This run uses the IHP SG13G2 PDK with a modified .lib file. The gates' delay, capacitance and power values were changed, so the results differ from those of the original IHP SG13G2. The other PDK files (.lef, .gds, wire RC) are unchanged.

**src/rtl/mux4_rr_arbiter_pkg.sv**
```systemverilog
// Shared constants, FSM state type and grant encoding helper for the 4-way arbiter.
// Latency: n/a (declarations only).
// Backpressure: n/a.
package mux_arb_pkg;

  localparam int N_REQ = 4;
  localparam int SEL_W = 2;

  typedef enum logic {
    IDLE  = 1'b0,
    GRANT = 1'b1
  } arb_state_t;

  // Converts a requester index into its one-hot grant vector.
  function automatic logic [N_REQ-1:0] onehot(input logic [SEL_W-1:0] s);
    logic [N_REQ-1:0] v;
    v    = '0;
    v[s] = 1'b1;
    return v;
  endfunction

endpackage

```
**src/rtl/mux4_rr_arbiter_if.sv**
```systemverilog
// Bundle of requester lines, requester data and the arbitrated mux outputs.
// Latency: n/a (wiring only).
// Backpressure: none; requesters simply hold req until they see their grant.
interface mux_arb_if #(
  parameter int DW = 4
);
  logic [3:0]    req;
  logic [DW-1:0] A;
  logic [DW-1:0] B;
  logic [DW-1:0] C;
  logic [DW-1:0] D;
  logic [3:0]    gnt;
  logic [1:0]    sel;
  logic [DW-1:0] y_out;
  logic          y_valid;

  // Requester side: drives requests and data, observes the grant.
  modport master (
    output req, A, B, C, D,
    input  gnt, sel, y_out, y_valid
  );

  // Arbiter side.
  modport slave (
    input  req, A, B, C, D,
    output gnt, sel, y_out, y_valid
  );
endinterface

```
**src/rtl/mux4_rr_arbiter_rr_pick.sv**
```systemverilog
// Combinational round-robin search: first set req bit at or after start, wrapping 3->0.
// Latency: 0 cycles (pure logic).
// Backpressure: none.
module rr_pick
  import mux_arb_pkg::*;
(
  input  logic [N_REQ-1:0] req,
  input  logic [SEL_W-1:0] start,
  output logic             found,
  output logic [SEL_W-1:0] idx
);

  logic [SEL_W-1:0] cand;

  // Scan from the farthest offset down so the nearest requester to start wins.
  always_comb begin
    found = 1'b0;
    idx   = start;
    cand  = start;
    for (int i = N_REQ - 1; i >= 0; i--) begin
      cand = start + SEL_W'(i);
      if (req[cand]) begin
        found = 1'b1;
        idx   = cand;
      end
    end
  end

endmodule

```
**src/rtl/mux4_rr_arbiter.sv**
```systemverilog
// Round-robin arbiter driving a 4:1 data mux; ARB_HOLD_EN enables bursts of up to MAX_HOLD cycles.
// Latency: 1 cycle from req/data to gnt/sel/y_out/y_valid (all registered).
// Backpressure: none; a released grant re-arbitrates on the same edge with no idle bubble.
module mux4_rr_arbiter
  import mux_arb_pkg::*;
#(
  parameter int DW       = 4,
  parameter int MAX_HOLD = 4
) (
  input  logic      clk,
  input  logic      rst,
  mux_arb_if.slave  bus
);

  // Illegal hold lengths elaborate into this marker block; the arbiter assumes MAX_HOLD >= 1.
  if (MAX_HOLD < 1) begin : g_max_hold_invalid
  end

  arb_state_t       state_q, state_d;
  logic [N_REQ-1:0] gnt_q, gnt_d;
  logic [SEL_W-1:0] sel_q, sel_d;
  logic [SEL_W-1:0] last_q, last_d;
  logic [DW-1:0]    y_q, y_d;
  logic [DW-1:0]    data [N_REQ];
  logic             found;
  logic [SEL_W-1:0] idx;
  logic             keep;

`ifdef ARB_HOLD_EN
  localparam int CNT_W = $clog2(MAX_HOLD + 1);
  logic [CNT_W-1:0] cnt_q, cnt_d;
`endif

  assign data[0] = bus.A;
  assign data[1] = bus.B;
  assign data[2] = bus.C;
  assign data[3] = bus.D;

  // Search always begins one past the most recent winner.
  rr_pick u_pick (
    .req   (bus.req),
    .start (last_q + SEL_W'(1)),
    .found (found),
    .idx   (idx)
  );

  // Next-state: hold the current grant if allowed, otherwise regrant from the search or go idle.
  always_comb begin
    state_d = state_q;
    gnt_d   = gnt_q;
    sel_d   = sel_q;
    last_d  = last_q;
    y_d     = y_q;
    keep    = 1'b0;
`ifdef ARB_HOLD_EN
    cnt_d   = cnt_q;
    keep    = (state_q == GRANT) && bus.req[sel_q] && (cnt_q < CNT_W'(MAX_HOLD));
`endif
    if (keep) begin
      y_d   = data[sel_q];
`ifdef ARB_HOLD_EN
      cnt_d = cnt_q + CNT_W'(1);
`endif
    end else if (found) begin
      state_d = GRANT;
      gnt_d   = onehot(idx);
      sel_d   = idx;
      last_d  = idx;
      y_d     = data[idx];
`ifdef ARB_HOLD_EN
      cnt_d   = CNT_W'(1);
`endif
    end else begin
      state_d = IDLE;
      gnt_d   = '0;
`ifdef ARB_HOLD_EN
      cnt_d   = '0;
`endif
    end
  end

  // State and output registers; reset overrides any grant in progress.
  always_ff @(posedge clk) begin
    if (rst) begin
      state_q <= IDLE;
      gnt_q   <= '0;
      sel_q   <= '0;
      last_q  <= SEL_W'(N_REQ - 1);
      y_q     <= '0;
`ifdef ARB_HOLD_EN
      cnt_q   <= '0;
`endif
    end else begin
      state_q <= state_d;
      gnt_q   <= gnt_d;
      sel_q   <= sel_d;
      last_q  <= last_d;
      y_q     <= y_d;
`ifdef ARB_HOLD_EN
      cnt_q   <= cnt_d;
`endif
    end
  end

  assign bus.gnt     = gnt_q;
  assign bus.sel     = sel_q;
  assign bus.y_out   = y_q;
  assign bus.y_valid = (state_q == GRANT);

endmodule

```
**src/flat_wrapper.sv**
```systemverilog
// flat-port wrapper written by rule: the top's interface ports become plain ports
module mux4_rr_arbiter_flat import mux_arb_pkg::*;
#(
  parameter int DW       = 4,
  parameter int MAX_HOLD = 4
)
  (clk, rst, bus_req, bus_A, bus_B, bus_C, bus_D, bus_gnt, bus_sel, bus_y_out, bus_y_valid);
  mux_arb_if #(.DW(DW)) bus_i ();
  input  logic clk;
  input  logic rst;
  input wire logic [$bits(bus_i.req)-1:0] bus_req;
  input wire logic [$bits(bus_i.A)-1:0] bus_A;
  input wire logic [$bits(bus_i.B)-1:0] bus_B;
  input wire logic [$bits(bus_i.C)-1:0] bus_C;
  input wire logic [$bits(bus_i.D)-1:0] bus_D;
  output wire logic [$bits(bus_i.gnt)-1:0] bus_gnt;
  output wire logic [$bits(bus_i.sel)-1:0] bus_sel;
  output wire logic [$bits(bus_i.y_out)-1:0] bus_y_out;
  output wire logic [$bits(bus_i.y_valid)-1:0] bus_y_valid;
  assign bus_i.req = bus_req;
  assign bus_i.A = bus_A;
  assign bus_i.B = bus_B;
  assign bus_i.C = bus_C;
  assign bus_i.D = bus_D;
  assign bus_gnt = bus_i.gnt;
  assign bus_sel = bus_i.sel;
  assign bus_y_out = bus_i.y_out;
  assign bus_y_valid = bus_i.y_valid;
  mux4_rr_arbiter #(.DW(DW), .MAX_HOLD(MAX_HOLD)) u_core (.clk(clk), .rst(rst), .bus(bus_i));
endmodule
```
**config.mk**
```make
export PLATFORM = ihp-sg13g2
export DESIGN_NAME = mux4_rr_arbiter_flat
export DESIGN_NICKNAME = d
export VERILOG_FILES = /design/src/rtl/mux4_rr_arbiter_pkg.sv /design/src/rtl/mux4_rr_arbiter_if.sv /design/src/rtl/mux4_rr_arbiter_rr_pick.sv /design/src/rtl/mux4_rr_arbiter.sv /design/src/flat_wrapper.sv
export SDC_FILE = /design/constraint.sdc
export NUM_CORES = 1
export LEC_CHECK = 0
export BUFFER_PORTS_ARGS = -buffer_cell sg13g2_buf_4
export CORE_AREA = 18 18 81 84
export DETAILED_ROUTE_END_ITERATION = 8
export DIE_AREA = 0 0 99 102
export LIB_FILES = /design/modified/sg13g2_stdcell_typ_1p20V_25C.lib
export MAX_ROUTING_LAYER = Metal4
export SYNTH_ARGS = -nofsm -noshare
export SYNTH_HDL_FRONTEND = slang
export SYNTH_HIERARCHICAL = 1
export SYNTH_SLANG_ARGS = --single-unit
```
**constraint.sdc**
```tcl
create_clock -name clk -period 1.7 [get_ports clk]
set_input_delay 0.34 -clock clk [delete_from_list [all_inputs] [get_ports clk]]
set_output_delay 0.34 -clock clk [all_outputs]
set_load 0.01 [all_outputs]
```
**ihp-sg13g2_excerpts/config.mk**
```make
# From ihp-sg13g2/config.mk (excerpt)
# The design's config.mk overrides what is set with ?=.
export DONT_USE_CELLS += \
sg13g2_lgcp_1 \
sg13g2_sighold \
sg13g2_slgcp_1 \
sg13g2_dfrbp_2
export IO_PLACER_V ?= Metal2
export IO_PLACER_H ?= Metal3
export MIN_ROUTING_LAYER    ?= Metal2
export MAX_ROUTING_LAYER    ?= Metal5
```
**ihp-sg13g2_excerpts/tech.lef**
```lef
# From ihp-sg13g2/lef/sg13g2_tech.lef (excerpt)
LAYER Metal2
  TYPE ROUTING ;
  DIRECTION VERTICAL ;
  PITCH 0.48 ;
  WIDTH 0.20 ;
END Metal2
LAYER Metal3
  TYPE ROUTING ;
  DIRECTION HORIZONTAL ;
  PITCH 0.42 ;
  WIDTH 0.20 ;
END Metal3
LAYER Metal4
  TYPE ROUTING ;
  DIRECTION VERTICAL ;
  PITCH 0.48 ;
  WIDTH 0.20 ;
END Metal4
LAYER Metal5
  TYPE ROUTING ;
  DIRECTION HORIZONTAL ;
  PITCH 0.42 ;
  WIDTH 0.20 ;
END Metal5
# From ihp-sg13g2/lef/sg13g2_stdcell.lef (excerpt)
SITE CoreSite
  CLASS CORE ;
  SIZE 0.48 BY 3.78 ;
END CoreSite
```
**ihp-sg13g2_excerpts/setRC.tcl**
```tcl
# From ihp-sg13g2/setRC.tcl (excerpt)
# Resistance in kohm and capacitance in pF, per um of wire. Final timing uses extracted values instead.
set_layer_rc -layer Metal2 -resistance 2.53519E-03 -capacitance 1.69121E-04
set_layer_rc -layer Metal3 -resistance 1.54329E-03 -capacitance 1.82832E-04
set_layer_rc -layer Metal4 -resistance 6.31424E-04 -capacitance 1.66454E-04
set_layer_rc -layer Metal5 -resistance 6.84051E-04 -capacitance 8.57431E-05
set_wire_rc -signal -resistance 2.07259E-03 -capacitance 1.73072E-04
set_wire_rc -clock -resistance 2.48603E-03 -capacitance 1.44812E-04
```
**ihp-sg13g2_excerpts/modified/cells.lib**
```liberty
/* modified .lib (not the original values) */
/* An excerpt, not the whole library; the values are the modified ones that the flow read. It holds,
   for a selection of cell families, the type with the most total area after synthesis of the first
   run. Some cells of the worst setup path after synthesis of the first run are included. Some of
   that path's arcs have their delay table, with only the index points near the path's slews and
   loads. Where several tables fit an arc's edges, the slowest sets its delay; tables that set no
   delay on this path are left out. Further tables are examples, with their first few index points
   only. Everything else is left out. */
/* /design/modified/sg13g2_stdcell_typ_1p20V_25C.lib (modified) */
library (sg13g2_stdcell_typ_1p20V_25C) {
  delay_model : table_lookup;
  capacitive_load_unit (1,pf);
  leakage_power_unit : "1pW";
  time_unit : "1ns";
  voltage_unit : "1V";
  nom_voltage : 1.2;
  power_lut_template (POWER_7x7ds1) {
    variable_1 : input_transition_time;
    variable_2 : total_output_net_capacitance;
  }
  lu_table_template (TIMING_DELAY_7x7ds1) {
    variable_1 : input_net_transition;
    variable_2 : total_output_net_capacitance;
  }
  power_lut_template (passive_POWER_7x1ds1) {
    variable_1 : input_transition_time;
  }
  cell (sg13g2_a21oi_1) {
    area : 9.072;
    cell_leakage_power : 100.74;
    pin (Y) {
      direction : "output";
      function : "!((A1*A2)+B1)";
      max_capacitance : 0.3;
      timing () {
        related_pin : "A2";
        timing_sense : negative_unate;
        timing_type : combinational;
        cell_rise (TIMING_DELAY_7x7ds1) {
          index_1 ("0.0186, 0.0966");
          index_2 ("0.001, 0.0234");
          values ( \
            "0.0609895, 0.206961", \
            "0.0922682, 0.243797" \
          );
        }
      }
      internal_power () {
        related_pin : "B1";
        rise_power (POWER_7x7ds1) {
          index_1 ("0.0186, 0.0966");
          index_2 ("0.001, 0.0234, 0.039");
          values ( \
            "0.0040568, 0.00486621, 0.00479154", \
            "0.00394927, 0.00441602, 0.0045029" \
          );
        }
      }
    }
    pin (A1) {
      direction : "input";
      capacitance : 0.00283308;
    }
    pin (A2) {
      direction : "input";
      capacitance : 0.00286652;
    }
    pin (B1) {
      direction : "input";
      capacitance : 0.00270559;
    }
  }
  cell (sg13g2_and2_1) {
    area : 9.072;
    cell_leakage_power : 108.712;
    pin (X) {
      direction : "output";
      function : "(A*B)";
      max_capacitance : 0.3;
      timing () {
        related_pin : "A";
        timing_sense : positive_unate;
        timing_type : combinational;
        cell_rise (TIMING_DELAY_7x7ds1) {
          index_1 ("0.0186, 0.0966, 0.174");
          index_2 ("0.001, 0.0234, 0.039");
          values ( \
            "0.078894, 0.160748, 0.212754", \
            "0.1172, 0.200212, 0.252128", \
            "0.142337, 0.226332, 0.278517" \
          );
        }
      }
    }
    pin (A) {
      direction : "input";
      capacitance : 0.00289852;
    }
    pin (B) {
      direction : "input";
      capacitance : 0.00289118;
    }
  }
  cell (sg13g2_buf_8) {
    area : 23.5872;
    cell_leakage_power : 547.225;
    pin (X) {
      direction : "output";
      function : "A";
      max_capacitance : 2.4;
      timing () {
        related_pin : "A";
        timing_sense : positive_unate;
        timing_type : combinational;
        cell_rise (TIMING_DELAY_7x7ds1) {
          index_1 ("0.174, 0.3294, 0.6408");
          index_2 ("0.001, 0.1872");
          values ( \
            "0.139566, 0.229222", \
            "0.181536, 0.276459", \
            "0.239403, 0.345602" \
          );
        }
      }
    }
    pin (A) {
      direction : "input";
      capacitance : 0.00985065;
    }
  }
  cell (sg13g2_dfrbpq_1) {
    area : 48.9888;
    cell_leakage_power : 377.782;
    pin (Q) {
      direction : "output";
      function : "IQ";
      max_capacitance : 0.3;
      timing () {
        related_pin : "CLK";
        timing_sense : non_unate;
        timing_type : rising_edge;
        cell_rise (TIMING_DELAY_7x7ds1) {
          index_1 ("0.0186, 0.0966");
          index_2 ("0.001, 0.0234, 0.039");
          values ( \
            "0.193827, 0.274729, 0.328441", \
            "0.240415, 0.32203, 0.375886" \
          );
        }
      }
    }
    pin (CLK) {
      direction : "input";
      capacitance : 0.00282507;
      internal_power () {
        rise_power (passive_POWER_7x1ds1) {
          index_1 ("0.0186, 0.0966, 0.174");
          values ( \
            "0.017233, 0.0166304, 0.0166716" \
          );
        }
      }
    }
    pin (D) {
      direction : "input";
      capacitance : 0.00144801;
    }
    pin (RESET_B) {
      direction : "input";
      capacitance : 0.00518839;
    }
    ff (IQ,IQN) {
      clear : "RESET_B'";
      clocked_on : "CLK";
      next_state : "D";
    }
  }
  cell (sg13g2_inv_1) {
    area : 5.4432;
    cell_leakage_power : 39.692;
    pin (Y) {
      direction : "output";
      function : "!(A)";
      max_capacitance : 0.3;
      timing () {
        related_pin : "A";
        timing_sense : negative_unate;
        timing_type : combinational;
        cell_rise (TIMING_DELAY_7x7ds1) {
          index_1 ("0.0186, 0.0966, 0.174");
          index_2 ("0.001, 0.0234");
          values ( \
            "0.0189195, 0.0781051", \
            "0.0366467, 0.117189", \
            "0.0455026, 0.148148" \
          );
        }
      }
    }
    pin (A) {
      direction : "input";
      capacitance : 0.00295347;
    }
  }
  cell (sg13g2_mux4_1) {
    area : 38.1024;
    cell_leakage_power : 265.036;
    pin (X) {
      direction : "output";
      function : "(A0*(!S0*!S1))+(A1*(S0*!S1))+(A2*(!S0*S1))+(A3*(S0*S1))";
      max_capacitance : 0.3;
      timing () {
        related_pin : "S0";
        timing_sense : negative_unate;
        timing_type : combinational;
        when : "(A2 * !A3 * S1)";
        cell_fall (TIMING_DELAY_7x7ds1) {
          index_1 ("0.0186, 0.0966");
          index_2 ("0.001, 0.0234");
          values ( \
            "0.18899, 0.267506", \
            "0.227395, 0.305774" \
          );
        }
      }
      internal_power () {
        related_pin : "S1";
        rise_power (POWER_7x7ds1) {
          index_1 ("0.0186, 0.0966, 0.174");
          index_2 ("0.001, 0.0234, 0.039");
          values ( \
            "0.00773393, 0.0080451, 0.00809262", \
            "0.00803906, 0.00841596, 0.00844071", \
            "0.00832189, 0.00860696, 0.00868184" \
          );
        }
      }
    }
    pin (A0) {
      direction : "input";
      capacitance : 0.0028937;
    }
    pin (A1) {
      direction : "input";
      capacitance : 0.00287013;
    }
    pin (A2) {
      direction : "input";
      capacitance : 0.00289229;
    }
    pin (A3) {
      direction : "input";
      capacitance : 0.00295652;
    }
    pin (S0) {
      direction : "input";
      capacitance : 0.00857873;
    }
    pin (S1) {
      direction : "input";
      capacitance : 0.00521877;
    }
  }
  cell (sg13g2_nand2_1) {
    area : 7.2576;
    cell_leakage_power : 68.2463;
    pin (Y) {
      direction : "output";
      function : "!(A*B)";
      max_capacitance : 0.3;
      timing () {
        related_pin : "A";
        timing_sense : negative_unate;
        timing_type : combinational;
        cell_rise (TIMING_DELAY_7x7ds1) {
          index_1 ("0.0186, 0.0966, 0.174");
          index_2 ("0.001, 0.0234");
          values ( \
            "0.0247626, 0.0946777", \
            "0.0476391, 0.141169", \
            "0.0590554, 0.178006" \
          );
        }
      }
    }
    pin (A) {
      direction : "input";
      capacitance : 0.00297251;
    }
    pin (B) {
      direction : "input";
      capacitance : 0.00306746;
    }
  }
  cell (sg13g2_nor2_1) {
    area : 7.2576;
    pin (Y) {
      direction : "output";
      function : "!(A+B)";
      max_capacitance : 0.3;
      timing () {
        related_pin : "B";
        timing_sense : negative_unate;
        timing_type : combinational;
        cell_fall (TIMING_DELAY_7x7ds1) {
          index_1 ("0.0186, 0.0966");
          index_2 ("0.001, 0.0234");
          values ( \
            "0.037954, 0.127571", \
            "0.0747299, 0.207221" \
          );
        }
      }
    }
    pin (A) {
      direction : "input";
      capacitance : 0.00279743;
    }
    pin (B) {
      direction : "input";
      capacitance : 0.00268554;
    }
  }
  cell (sg13g2_nor2b_2) {
    area : 12.7008;
    cell_leakage_power : 227.792;
    pin (Y) {
      direction : "output";
      function : "!(A+!B_N)";
      max_capacitance : 0.6;
    }
    pin (A) {
      direction : "input";
      capacitance : 0.00521792;
    }
    pin (B_N) {
      direction : "input";
      capacitance : 0.00246603;
    }
  }
  cell (sg13g2_o21ai_1) {
    area : 9.072;
    cell_leakage_power : 81.0496;
    pin (Y) {
      direction : "output";
      function : "!((A1+A2)*B1)";
      max_capacitance : 0.3;
      timing () {
        related_pin : "A2";
        timing_sense : negative_unate;
        timing_type : combinational;
        cell_rise (TIMING_DELAY_7x7ds1) {
          index_1 ("0.0186, 0.0966");
          index_2 ("0.001, 0.0234");
          values ( \
            "0.0929892, 0.344019", \
            "0.139757, 0.400667" \
          );
        }
      }
    }
    pin (A1) {
      direction : "input";
      capacitance : 0.00374242;
    }
    pin (A2) {
      direction : "input";
      capacitance : 0.00370807;
    }
    pin (B1) {
      direction : "input";
      capacitance : 0.00356269;
    }
  }
  cell (sg13g2_or3_1) {
    area : 12.7008;
    cell_leakage_power : 79.2499;
    pin (X) {
      direction : "output";
      function : "(A+B+C)";
      max_capacitance : 0.3;
      timing () {
        related_pin : "A";
        timing_sense : positive_unate;
        timing_type : combinational;
        cell_rise (TIMING_DELAY_7x7ds1) {
          index_1 ("0.174, 0.3294, 0.6408");
          index_2 ("0.001, 0.0234");
          values ( \
            "0.158554, 0.240816", \
            "0.207115, 0.292437", \
            "0.275807, 0.36902" \
          );
        }
      }
    }
    pin (A) {
      direction : "input";
      capacitance : 0.00241263;
    }
    pin (B) {
      direction : "input";
      capacitance : 0.0023507;
    }
    pin (C) {
      direction : "input";
      capacitance : 0.00223486;
    }
  }
  cell (sg13g2_tiehi) {
    area : 7.2576;
    cell_leakage_power : 58.0661;
    pin (L_HI) {
      direction : "output";
      function : "1";
    }
  }
  cell (sg13g2_xor2_1) {
    area : 14.5152;
    cell_leakage_power : 105.346;
    pin (X) {
      direction : "output";
      function : "(A^B)";
      max_capacitance : 0.3;
      timing () {
        related_pin : "A";
        timing_sense : positive_unate;
        timing_type : combinational;
        when : "!B";
        cell_rise (TIMING_DELAY_7x7ds1) {
          index_1 ("0.0186, 0.0966, 0.174");
          index_2 ("0.001, 0.0234");
          values ( \
            "0.116373, 0.333137", \
            "0.176097, 0.391763", \
            "0.216451, 0.431093" \
          );
        }
      }
    }
    pin (A) {
      direction : "input";
      capacitance : 0.00603253;
    }
    pin (B) {
      direction : "input";
      capacitance : 0.00539239;
    }
  }
}
```
# results with the modified .lib
# == The excerpt's cells in the synthesized netlist of the first run ==
# synth_cell_usage
cell,count,total_area_um2
dfrbpq_1,13,636.9
mux4_1,4,152.4
a21oi_1,9,81.6
nand2_1,9,65.3
nor2b_2,3,38.1
nor2_1,5,36.3
o21ai_1,3,27.2
buf_8,1,23.6
and2_1,2,18.1
inv_1,3,16.3
xor2_1,1,14.5
or3_1,1,12.7
tiehi,1,7.3
other types (7),15,141.5
total,70,1271.9

# == Slew, load and delay along the worst setup path after synthesis of the first run ==
# OpenSTA, ideal clock, no wires.
# synth_path_start
kind,register to register
launch_clock_arrival_ns,0.0000
# synth_arcs
cell,pins,edges,input_transition_ns,fanout,output_load_pF,cell_delay_ns,t_out_ns
dfrbpq_1,CLK -> Q,rise -> rise,0.0000,3,0.0119,0.2221,0.2221
xor2_1,A -> X,rise -> rise,0.0732,5,0.0148,0.2910,0.5131
or3_1,A -> X,rise -> rise,0.2440,1,0.0037,0.1904,0.7034
o21ai_1,B1 -> Y,rise -> fall,0.0408,1,0.0035,0.0758,0.7792
o21ai_1,A2 -> Y,fall -> rise,0.0620,1,0.0100,0.2223,1.0015
buf_8,A -> X,rise -> rise,0.2190,8,0.0428,0.1722,1.1737
mux4_1,S0 -> X,rise -> fall,0.0509,1,0.0028,0.2113,1.3849
a21oi_1,A2 -> Y,fall -> rise,0.0511,1,0.0028,0.0856,1.4706
nor2_1,B -> Y,rise -> fall,0.0610,1,0.0015,0.0603,1.5308
# synth_capture
arrival_ns,1.5308
t_required_ns,1.5330
path_slack_ns,0.0022

# results with the modified .lib
==> results of run 1 <==
==> worst max-delay path: cells and delay by family, from the launching register on <==
family	cells	cell delay, ns
and+or+nand+nor	2	0.23
buffers and inverters	1	0.21
muxes	1	0.25
xor gates and xnor gates	1	0.22
AOI/OAI and AO/OA	3	0.35
DFF	1	0.27
==> stage by stage <==
step                      setup TNS, ns    util
after floorplan                       0       -
after global placement                0  0.4597
after detailed placement              0  0.4597
after CTS                             0  0.4724
after global routing            -0.4931  0.4769
final                                 0  0.4769
==> routing by layer <==
layer | share of wire | global-route usage | wire length (um)
Metal5 | 0 | - | 0
Metal4 | 0.016 | 0 | 43
Metal3 | 0.41 | 0.05909 | 1135
Metal2 | 0.57 | 0.1072 | 1584
==> area by class of cell <==
class | instances | share of cell area
flip-flops and latches | 13 | 0.3349
multi-input cells | 50 | 0.3055
repair buffers | 41 | 0.2846
tie cells | 13 | 0.04934
clock buffers | 3 | 0.01423
inverters | 3 | 0.008539
clock inverters | 1 | 0.002846
==> what timing repair did <==
action,4_1_cts,5_1_grt
endpoints found under the setup margin,2,6
resized for setup,2,3
pin swaps,3,3
setup buffers,2,0
==> power by group <==
| part | internal, uW | total [uW] | switching [uW] |
|---|---|---|---|
| Sequential | 744 | 761 | 16.8 |
| Combinational | 245 | 365 | 120 |
| Clock | 54.3 | 117 | 62.4 |
==> state kept, by name, summed over array words and instances, names as in the netlist <==
register	count
u_core/bus.sel	2
u_core/bus.gnt	4
u_core/bus.y_out	4
u_core/bus.y_valid	1
u_core/last_q	2
==> cell usage after synthesis, drive strengths merged <==
cell type  number
a21oi           9
a221oi          1
and2            2
buf             3
dfrbpq         13
inv             3
mux4            4
nand2           9
nand2b          5
nor2            6
nor2b           7
nor3            2
o21ai           3
or3             1
tiehi           1
xor2            1
==> path summary, 6_finish.rpt <==
path | end | cells past startpoint
worst max-delay path | u_core/bus.y_out[2] | 8
worst min-delay path | u_core/bus.sel[0] | 2
worst max register to register | u_core/bus.y_out[2] | 8
worst min register to register | u_core/bus.sel[0] | 2
==> logic make-up after synthesis <==
| family | synth area share |
|---|---|
| buffers and inverters | 0.04422 |
| AND/OR/NAND/NOR | 0.2211 |
| XOR/XNOR | 0.01141 |
| AO/OA/AOI/OAI | 0.09700 |
| multiplexers | 0.1198 |
| other | 0.005706 |
| flip-flops | 0.5007 |
==> impl_metrics.yaml, run 1 <==
drt:
  first_pass_iters: 4
  viasPerCell: 4.927
  drc: 0
  wirelength_um: 2763
  wl_per_cell_um: 22.28
  drtAntennaViolNets: 0
  vias: 611
  drt_iter0_drc: 49
clock_network:
  cts_tree: "done"
  root_buffer: "buf_2"
  cts_buffers: 3
  htree_levels: 1
  ctsHoldBuffers: 0
  clk_latency_ns: 0.21
  cts_buffer_depth: 2
  clock-sinks: 13
  path_clk_slew_ns: 0.09
setup_path:
  r2r_start: "u_core/last_q[1]"
  slowest_delay_ns: 0.27
  cp_slowest_cell: "dfrbpq_2"
  crit_top_cell: "o21ai_1"
  cp_max_fo: 7
  path_cells: "xor2_1 > or3_1 > o21ai_1 > o21ai_1 > buf_4 > mux4_1 > a21oi_2 > nor2_1"
  startpoint_type: "flip-flop"
  end_kind: "flip-flop"
  worstPathRequired_ns: 1.76
  critical_path_class: "flip-flop to flip-flop"
  crit_arrival_ns: 1.76
  critPathLaunch: "u_core/last_q[1]"
  reg2reg_slack_ns: 0.006
finish:
  drive_gt1_frac: 0.3629
  fin_cells: 124
  syn_to_final_growth_pct: 50.36
  fillers: 249
  finalNetCount: 147
  multi_input_comb_area_sq_um: 584.2
  final_common_cell: "buf_4"
  design_area_sq_um: 1912
  regArea_sq_um: 640.5
  num_antenna_cells: 0
  final_cell_mix: "buf_4, tiehi, dfrbpq_1"
timing:
  timing.fmax_mhz: 590.2
  hold_viol: 0
  setup_ws_ns: 0.005786
  layout_min_cycle_time_ns: 1.694
  setup_viol: 0
  drv_slew: 0
  fin_hold_ws_ns: 0.2957
  relSlewSlack: 0.9289
  worst_slew_pin_slew_ns: 0.1782
  rsz0062_at_grt: "true"
  drv_fanout: 0
  finalClockSkew_ns: 0.005204
  fin_crit_sh: 0.9966
synthesis:
  synth-seq-area-share: 0.5007
  netlist_instances: 70
  ys_ff_latch: 13
  ys.warnings.count: 5
  yosys.area.top_type: "dfrbpq_1"
  syn_area_per_cell_sq_um: 18.17
  synth_cell_types: 20
  synth.area.top_cells: "dfrbpq_1, mux4_1, a21oi_1"
  syn_area_sq_um: 1272
  synth_top_area_share: 0.5007
global_route:
  grt_overflow: 0
  grt_pass1_wl_um: 4341
  grt_use_total: 0.05572
  grt_pass1_vias: 673
  antenna_found_initial: 0
  grt_max_degree: 8
place:
  dp_hpwl_um: 2379
  dp.cells: 118
  pre_cts_slack_ns: 0.009357
  postPlaceCellArea_sq_um: 1843
  gp_congestion: 0.6710
  port_buffers: 32
hold_path:
  worstHoldPathType: "input pin to flip-flop"
  hp-start: "rst"
floorplan:
  die_area_sq_um: 10100
  dieHeight_um: 102
  initial_core_util: 0.3172
  nWellTaps: 0
  ioPinCount: 33
  fp.dieW_um: 99
  coreArea_sq_um: 4010
  fp-row-count: 17
power_and_ir_drop:
  finalPower_uw: 1243
  ir_worst_vdd_mv: 4.349
  powerDensity_nw_per_um2: 650.2
  p_leak_uw: 0.1369
job:
  maxCapViolCount: 0
status:
  status: "finished, final reports clean"
Power figures use the tool's default switching activity.
==> run 2: changes to the inputs <==
--- a/config.mk
+++ b/config.mk
@@ -5,10 +5,10 @@
 export SDC_FILE = /design/constraint.sdc
 export NUM_CORES = 1
 export LEC_CHECK = 0
-export BUFFER_PORTS_ARGS = -buffer_cell sg13g2_buf_4
 export CORE_AREA = 18 18 81 84
 export DETAILED_ROUTE_END_ITERATION = 8
 export DIE_AREA = 0 0 99 102
+export DONT_BUFFER_PORTS = 1
 export LIB_FILES = /design/modified/sg13g2_stdcell_typ_1p20V_25C.lib
 export MAX_ROUTING_LAYER = Metal4
 export SYNTH_ARGS = -nofsm -noshare
# results with the modified .lib
==> impl_metrics.yaml, run 2 (synthesis gave the netlist of run 1 again) <==
status:
  status: "finished, final reports clean"
floorplan:
  ioPinCount: 33
  dieHeight_um: 102
  coreArea_sq_um: 4010
  initial_core_util: 0.3172
  nWellTaps: 0
  fp.dieW_um: 99
  fp-row-count: 17
  die_area_sq_um: 10100
timing:
  rsz0062_at_grt: "true"
  relSlewSlack: 0.9210
  timing.fmax_mhz: 588.8
  drv_slew: 0
  tns_ns: 0
  worst_slew_pin_slew_ns: 0.1982
  finalClockSkew_ns: 0.002510
  fin_crit_sh: 0.9991
  drv_fanout: 0
  setup_viol: 0
  layout_min_cycle_time_ns: 1.698
  hold_viol: 0
power_and_ir_drop:
  internal_power_uw: 961.1
  p_clk_frac: 0.104
  p_sw_frac: 0.1663
  powerDensity_nw_per_um2: 785.5
  seqPwrFrac: 0.671
  finalPower_uw: 1153
  combPwrFrac: 0.225
  p_leak_uw: 0.1586
  ir_worst_vdd_mv: 2.265
  netSwitchingPower_uw: 191.7
finish:
  final_cell_mix: "tiehi, dfrbpq_1, nand2_1"
  syn_to_final_growth_pct: 15.41
  finalNetCount: 115
  final_common_cell: "tiehi"
  fin_cells: 92
  num_antenna_cells: 0
  fillers: 267
  drive_gt1_frac: 0.2174
job:
  maxCapViolCount: 0
global_route:
  grt_use_total: 0.05025
  grt_pass1_vias: 528
  grt_overflow: 0
  use_metal4: 0
  grt_max_degree: 12
  grt_pass1_wl_um: 3772
  antenna_found_initial: 0
  busiest_layer: "Metal2"
  metal2_usage: 0.1016
  metal3_usage: 0.04942
setup_path:
  crit_arrival_ns: 1.78
  startpoint_type: "flip-flop"
  end_kind: "flip-flop"
  critical_path_class: "flip-flop to flip-flop"
  r2r_start: "u_core/last_q[1]"
  worstPathRequired_ns: 1.78
  cp_max_fo: 3
  rr_endpoint: "u_core/bus.y_out[3]"
  reg2reg_slack_ns: 0.002
  ff2ff_path_depth: 9
place:
  dp_hpwl_um: 2075
  gp_congestion: 0.7152
  dp.cells: 84
  port_buffers: 0
drt:
  drc: 0
  vias: 508
  wl_per_cell_um: 27.09
  viasPerCell: 5.522
  first_pass_iters: 4
  wirelength_um: 2492
  drt_iter0_drc: 26
  drtAntennaViolNets: 0
clock_network:
  htree_levels: 1
  clk_latency_ns: 0.21
  clock-sinks: 13
  root_buffer: "buf_2"
  cts_buffer_depth: 2
  cts_buffers: 3
  path_clk_slew_ns: 0.09
  cts_tree: "done"
hold_path:
  hp-start: "rst"
  worstHoldPathCells: 1
  hold_end: "u_core/bus.sel[1]"
  worstHoldPathType: "input pin to flip-flop"
## run 2: cell types whose count changed in the layout (fill, tap and decap cells not counted), sizes merged
cell and change:
buf -32
## run 2: critical path: stages, from the launching register on
cell	delay [ns]
dfrbpq_2	0.27
xor2_1	0.22
buf_2	0.15
buf_1	0.12
o21ai_1	0.11
o21ai_1	0.12
buf_2	0.19
mux4_1	0.24
a21oi_2	0.09
nor2_2	0.07
## run 2: final cells by class
| cell class | instances | area, sq um | share of cell area |
|---|---|---|---|
| clock buffers | 3 | 27.22 | 0.01854 |
| tie cells | 13 | 94.35 | 0.06428 |
| flip-flops and latches | 13 | 640.5 | 0.4363 |
| multi-input cells | 50 | 606.0 | 0.4129 |
| repair buffers | 9 | 78.02 | 0.05315 |
| clock inverters | 1 | 5.443 | 0.003708 |
| inverters | 3 | 16.33 | 0.01112 |
## run 2: per-stage QoR
stage          hold WS (ns)  cell area (sq um)  setup slack, ns  utilization
2_1_floorplan        0.3764               1359         0.002182            -
3_3_place_gp         0.3999               1359          0.01562       0.3389
3_5_place_dp         0.4006               1359         -0.06325       0.3389
4_1_cts              0.1686               1439         -0.02866       0.3588
5_1_grt              0.1473               1468          -0.1783       0.3661
6_report             0.1722               1468         0.001557       0.3661
## run 2: worst max path at each step
| stage | from | to | slack (ns) | cells past startpoint |
|---|---|---|---|---|
| final | u_core/last_q[1] | u_core/bus.y_out[3] | 0.002 | 9 |
| after global routing | u_core/last_q[1] | u_core/bus.y_out[3] | -0.18 | 9 |
| after detailed placement | u_core/last_q[0] | u_core/bus.y_out[2] | -0.06 | 9 |
| after global placement | u_core/last_q[0] | u_core/bus.y_out[2] | 0.02 | 9 |
| after CTS | u_core/last_q[1] | u_core/bus.y_out[2] | -0.03 | 9 |
| after floorplan | u_core/last_q[0] | u_core/bus.y_out[2] | 0.002 | 8 |
## run 2: what timing repair did
item	in CTS	in global routing
gates cloned	0	0
hold buffers	0	0
setup buffers	3	1
hold endpoints to repair	0	0
endpoints found under the setup margin	4	8
resized for setup	8	4
pin swaps	4	6
## run 2: per-layer routing
| metal | routed length, um | vias to the layer above |
|---|---|---|
| Metal1 | - | 282 |
| Metal2 | 1415 | 212 |
| Metal3 | 1028 | 14 |
| Metal4 | 48 | 0 |
| Metal5 | 0 | - |
## run 2: power groups by stage
stage	Clock [uW]	Combinational [uW]	Sequential, uW
3_3_place_gp	0	212	790
4_1_cts	122	248	778
6_report	120	260	773
2_1_floorplan	0	197	779
5_1_grt	133	283	778
3_5_place_dp	0	218	791
==> run 3: changes to the inputs <==
--- a/config.mk
+++ b/config.mk
@@ -10,7 +10,7 @@
 export DIE_AREA = 0 0 99 102
 export DONT_BUFFER_PORTS = 1
 export LIB_FILES = /design/modified/sg13g2_stdcell_typ_1p20V_25C.lib
-export MAX_ROUTING_LAYER = Metal4
+export RECOVER_POWER = 50
 export SYNTH_ARGS = -nofsm -noshare
 export SYNTH_HDL_FRONTEND = slang
 export SYNTH_HIERARCHICAL = 1
# results with the modified .lib
==> impl_metrics.yaml, run 3 (synthesis gave the netlist of run 1 again) <==
status:
  status: "finished, final reports clean"
setup_path:
  end_kind: "flip-flop"
  ff2ff_path_depth: 9
  critical_path_class: "flip-flop to flip-flop"
  cp_max_fo: 3
  reg2reg_slack_ns: 0.003
  worstPathRequired_ns: 1.78
  r2r_start: "u_core/last_q[1]"
  crit_arrival_ns: 1.78
  startpoint_type: "flip-flop"
  rr_endpoint: "u_core/bus.y_out[3]"
hold_path:
  hp-start: "rst"
  worstHoldPathCells: 1
  worstHoldPathType: "input pin to flip-flop"
  hold_end: "u_core/bus.sel[1]"
place:
  dp_hpwl_um: 2075
  gp_congestion: 0.5702
  dp.cells: 84
  port_buffers: 0
drt:
  drc: 0
  wl_metal4_um: 82
  drt_iter0_drc: 32
  first_pass_iters: 4
  wirelength_um: 2487
  wl_metal3_um: 1034
  wl_metal2_um: 1369
  wl_per_cell_um: 27.03
  viasPerCell: 5.598
  vias: 515
  drtAntennaViolNets: 0
clock_network:
  cts_buffers: 3
  clk_latency_ns: 0.21
  cts_buffer_depth: 2
  cts_tree: "done"
  root_buffer: "buf_2"
  ctsHoldBuffers: 0
  path_clk_slew_ns: 0.09
  clock-sinks: 13
  htree_levels: 1
timing:
  finalClockSkew_ns: 0.002940
  worst_slew_pin_slew_ns: 0.1970
  drv_fanout: 0
  hold_viol: 0
  rsz0062_at_grt: "true"
  layout_min_cycle_time_ns: 1.697
  setup_viol: 0
  drv_slew: 0
  fin_hold_ws_ns: 0.1726
  fin_crit_sh: 0.9984
  relSlewSlack: 0.9214
  timing.fmax_mhz: 589.2
power_and_ir_drop:
  p_clk_frac: 0.104
  seqPwrFrac: 0.671
  ir_worst_vdd_mv: 2.266
  powerDensity_nw_per_um2: 785.5
  netSwitchingPower_uw: 191.6
  combPwrFrac: 0.225
  internal_power_uw: 961.1
  p_leak_uw: 0.1586
  p_sw_frac: 0.1662
global_route:
  grt_use_total: 0.03650
  busiest_layer: "Metal2"
  grt_overflow: 0
  grt_max_degree: 12
  metal2_usage: 0.1025
  metal3_usage: 0.04905
  antenna_found_initial: 0
  grt_pass1_wl_um: 3787
  grt_pass1_vias: 523
  use_metal4: 0
finish:
  finalNetCount: 115
  final_common_cell: "tiehi"
  syn_to_final_growth_pct: 15.41
  fillers: 267
  drive_gt1_frac: 0.2174
  final_cell_mix: "tiehi, dfrbpq_1, nand2_1"
  fin_cells: 92
  num_antenna_cells: 0
floorplan:
  fp-row-count: 17
  fp.dieW_um: 99
  dieHeight_um: 102
  nWellTaps: 0
  coreArea_sq_um: 4010
  ioPinCount: 33
  die_area_sq_um: 10100
  initial_core_util: 0.3172
job:
  maxCapViolCount: 0
run 3: stage by stage:
stage,setup slack (ns),instance area [sq um],utilization,total power [uW],setup TNS [ns]
6_report,0.002730,1468,0.3661,1153,0
5_1_grt,-0.1783,1468,0.3661,1194,-0.8626
3_5_place_dp,-0.06325,1359,0.3389,1009,-0.1591
4_1_cts,-0.02866,1439,0.3588,1148,-0.05395
3_3_place_gp,0.01562,1359,0.3389,1002,0
2_1_floorplan,0.002182,1359,-,975.8,0
run 3: what timing repair did:
action | CTS | global route
setup endpoints to repair | 4 | 8
resized for setup | 8 | 4
setup buffers | 3 | 1
pin swaps | 4 | 6
run 3: worst max path at each step:
| stage | startpoint | end | cells after the start |
|---|---|---|---|
| 2_1_floorplan | u_core/last_q[0] | u_core/bus.y_out[2] | 8 |
| 3_3_place_gp | u_core/last_q[0] | u_core/bus.y_out[2] | 9 |
| 3_5_place_dp | u_core/last_q[0] | u_core/bus.y_out[2] | 9 |
| 4_1_cts | u_core/last_q[1] | u_core/bus.y_out[2] | 9 |
| 5_1_grt | u_core/last_q[1] | u_core/bus.y_out[3] | 9 |
| 6_report | u_core/last_q[1] | u_core/bus.y_out[3] | 9 |
run 3: critical path, stage by stage (launching register included):
cell and delay (ns):
dfrbpq_2 0.27, xor2_1 0.22, buf_2 0.15, buf_1 0.12, o21ai_1 0.11, o21ai_1 0.12, buf_2 0.19, mux4_1 0.24
a21oi_2 0.09, nor2_2 0.07
run 3: power groups by stage:
stage / clock [uW] / sequential, uW / combinational, uW
after detailed placement: 0 / 791 / 218
after global routing: 133 / 778 / 283
after floorplan: 0 / 779 / 197
after global placement: 0 / 790 / 212
final: 120 / 773 / 260
after CTS: 122 / 778 / 248
run 3: area by class of cell:
type	count	area, sq um	share of cell area
clock buffer	3	27.22	0.01854
tie	13	94.35	0.06428
multi-input combinational	50	606.0	0.4129
inverter	3	16.33	0.01112
timing repair buffer	9	78.02	0.05315
clock inverter	1	5.443	0.003708
sequential	13	640.5	0.4363
run 3: layer usage:
metal,up-vias,share of wire
Metal2,213,0.55
Metal3,18,0.42
Metal1,282,-
Metal4,2,0.033
Metal5,-,0
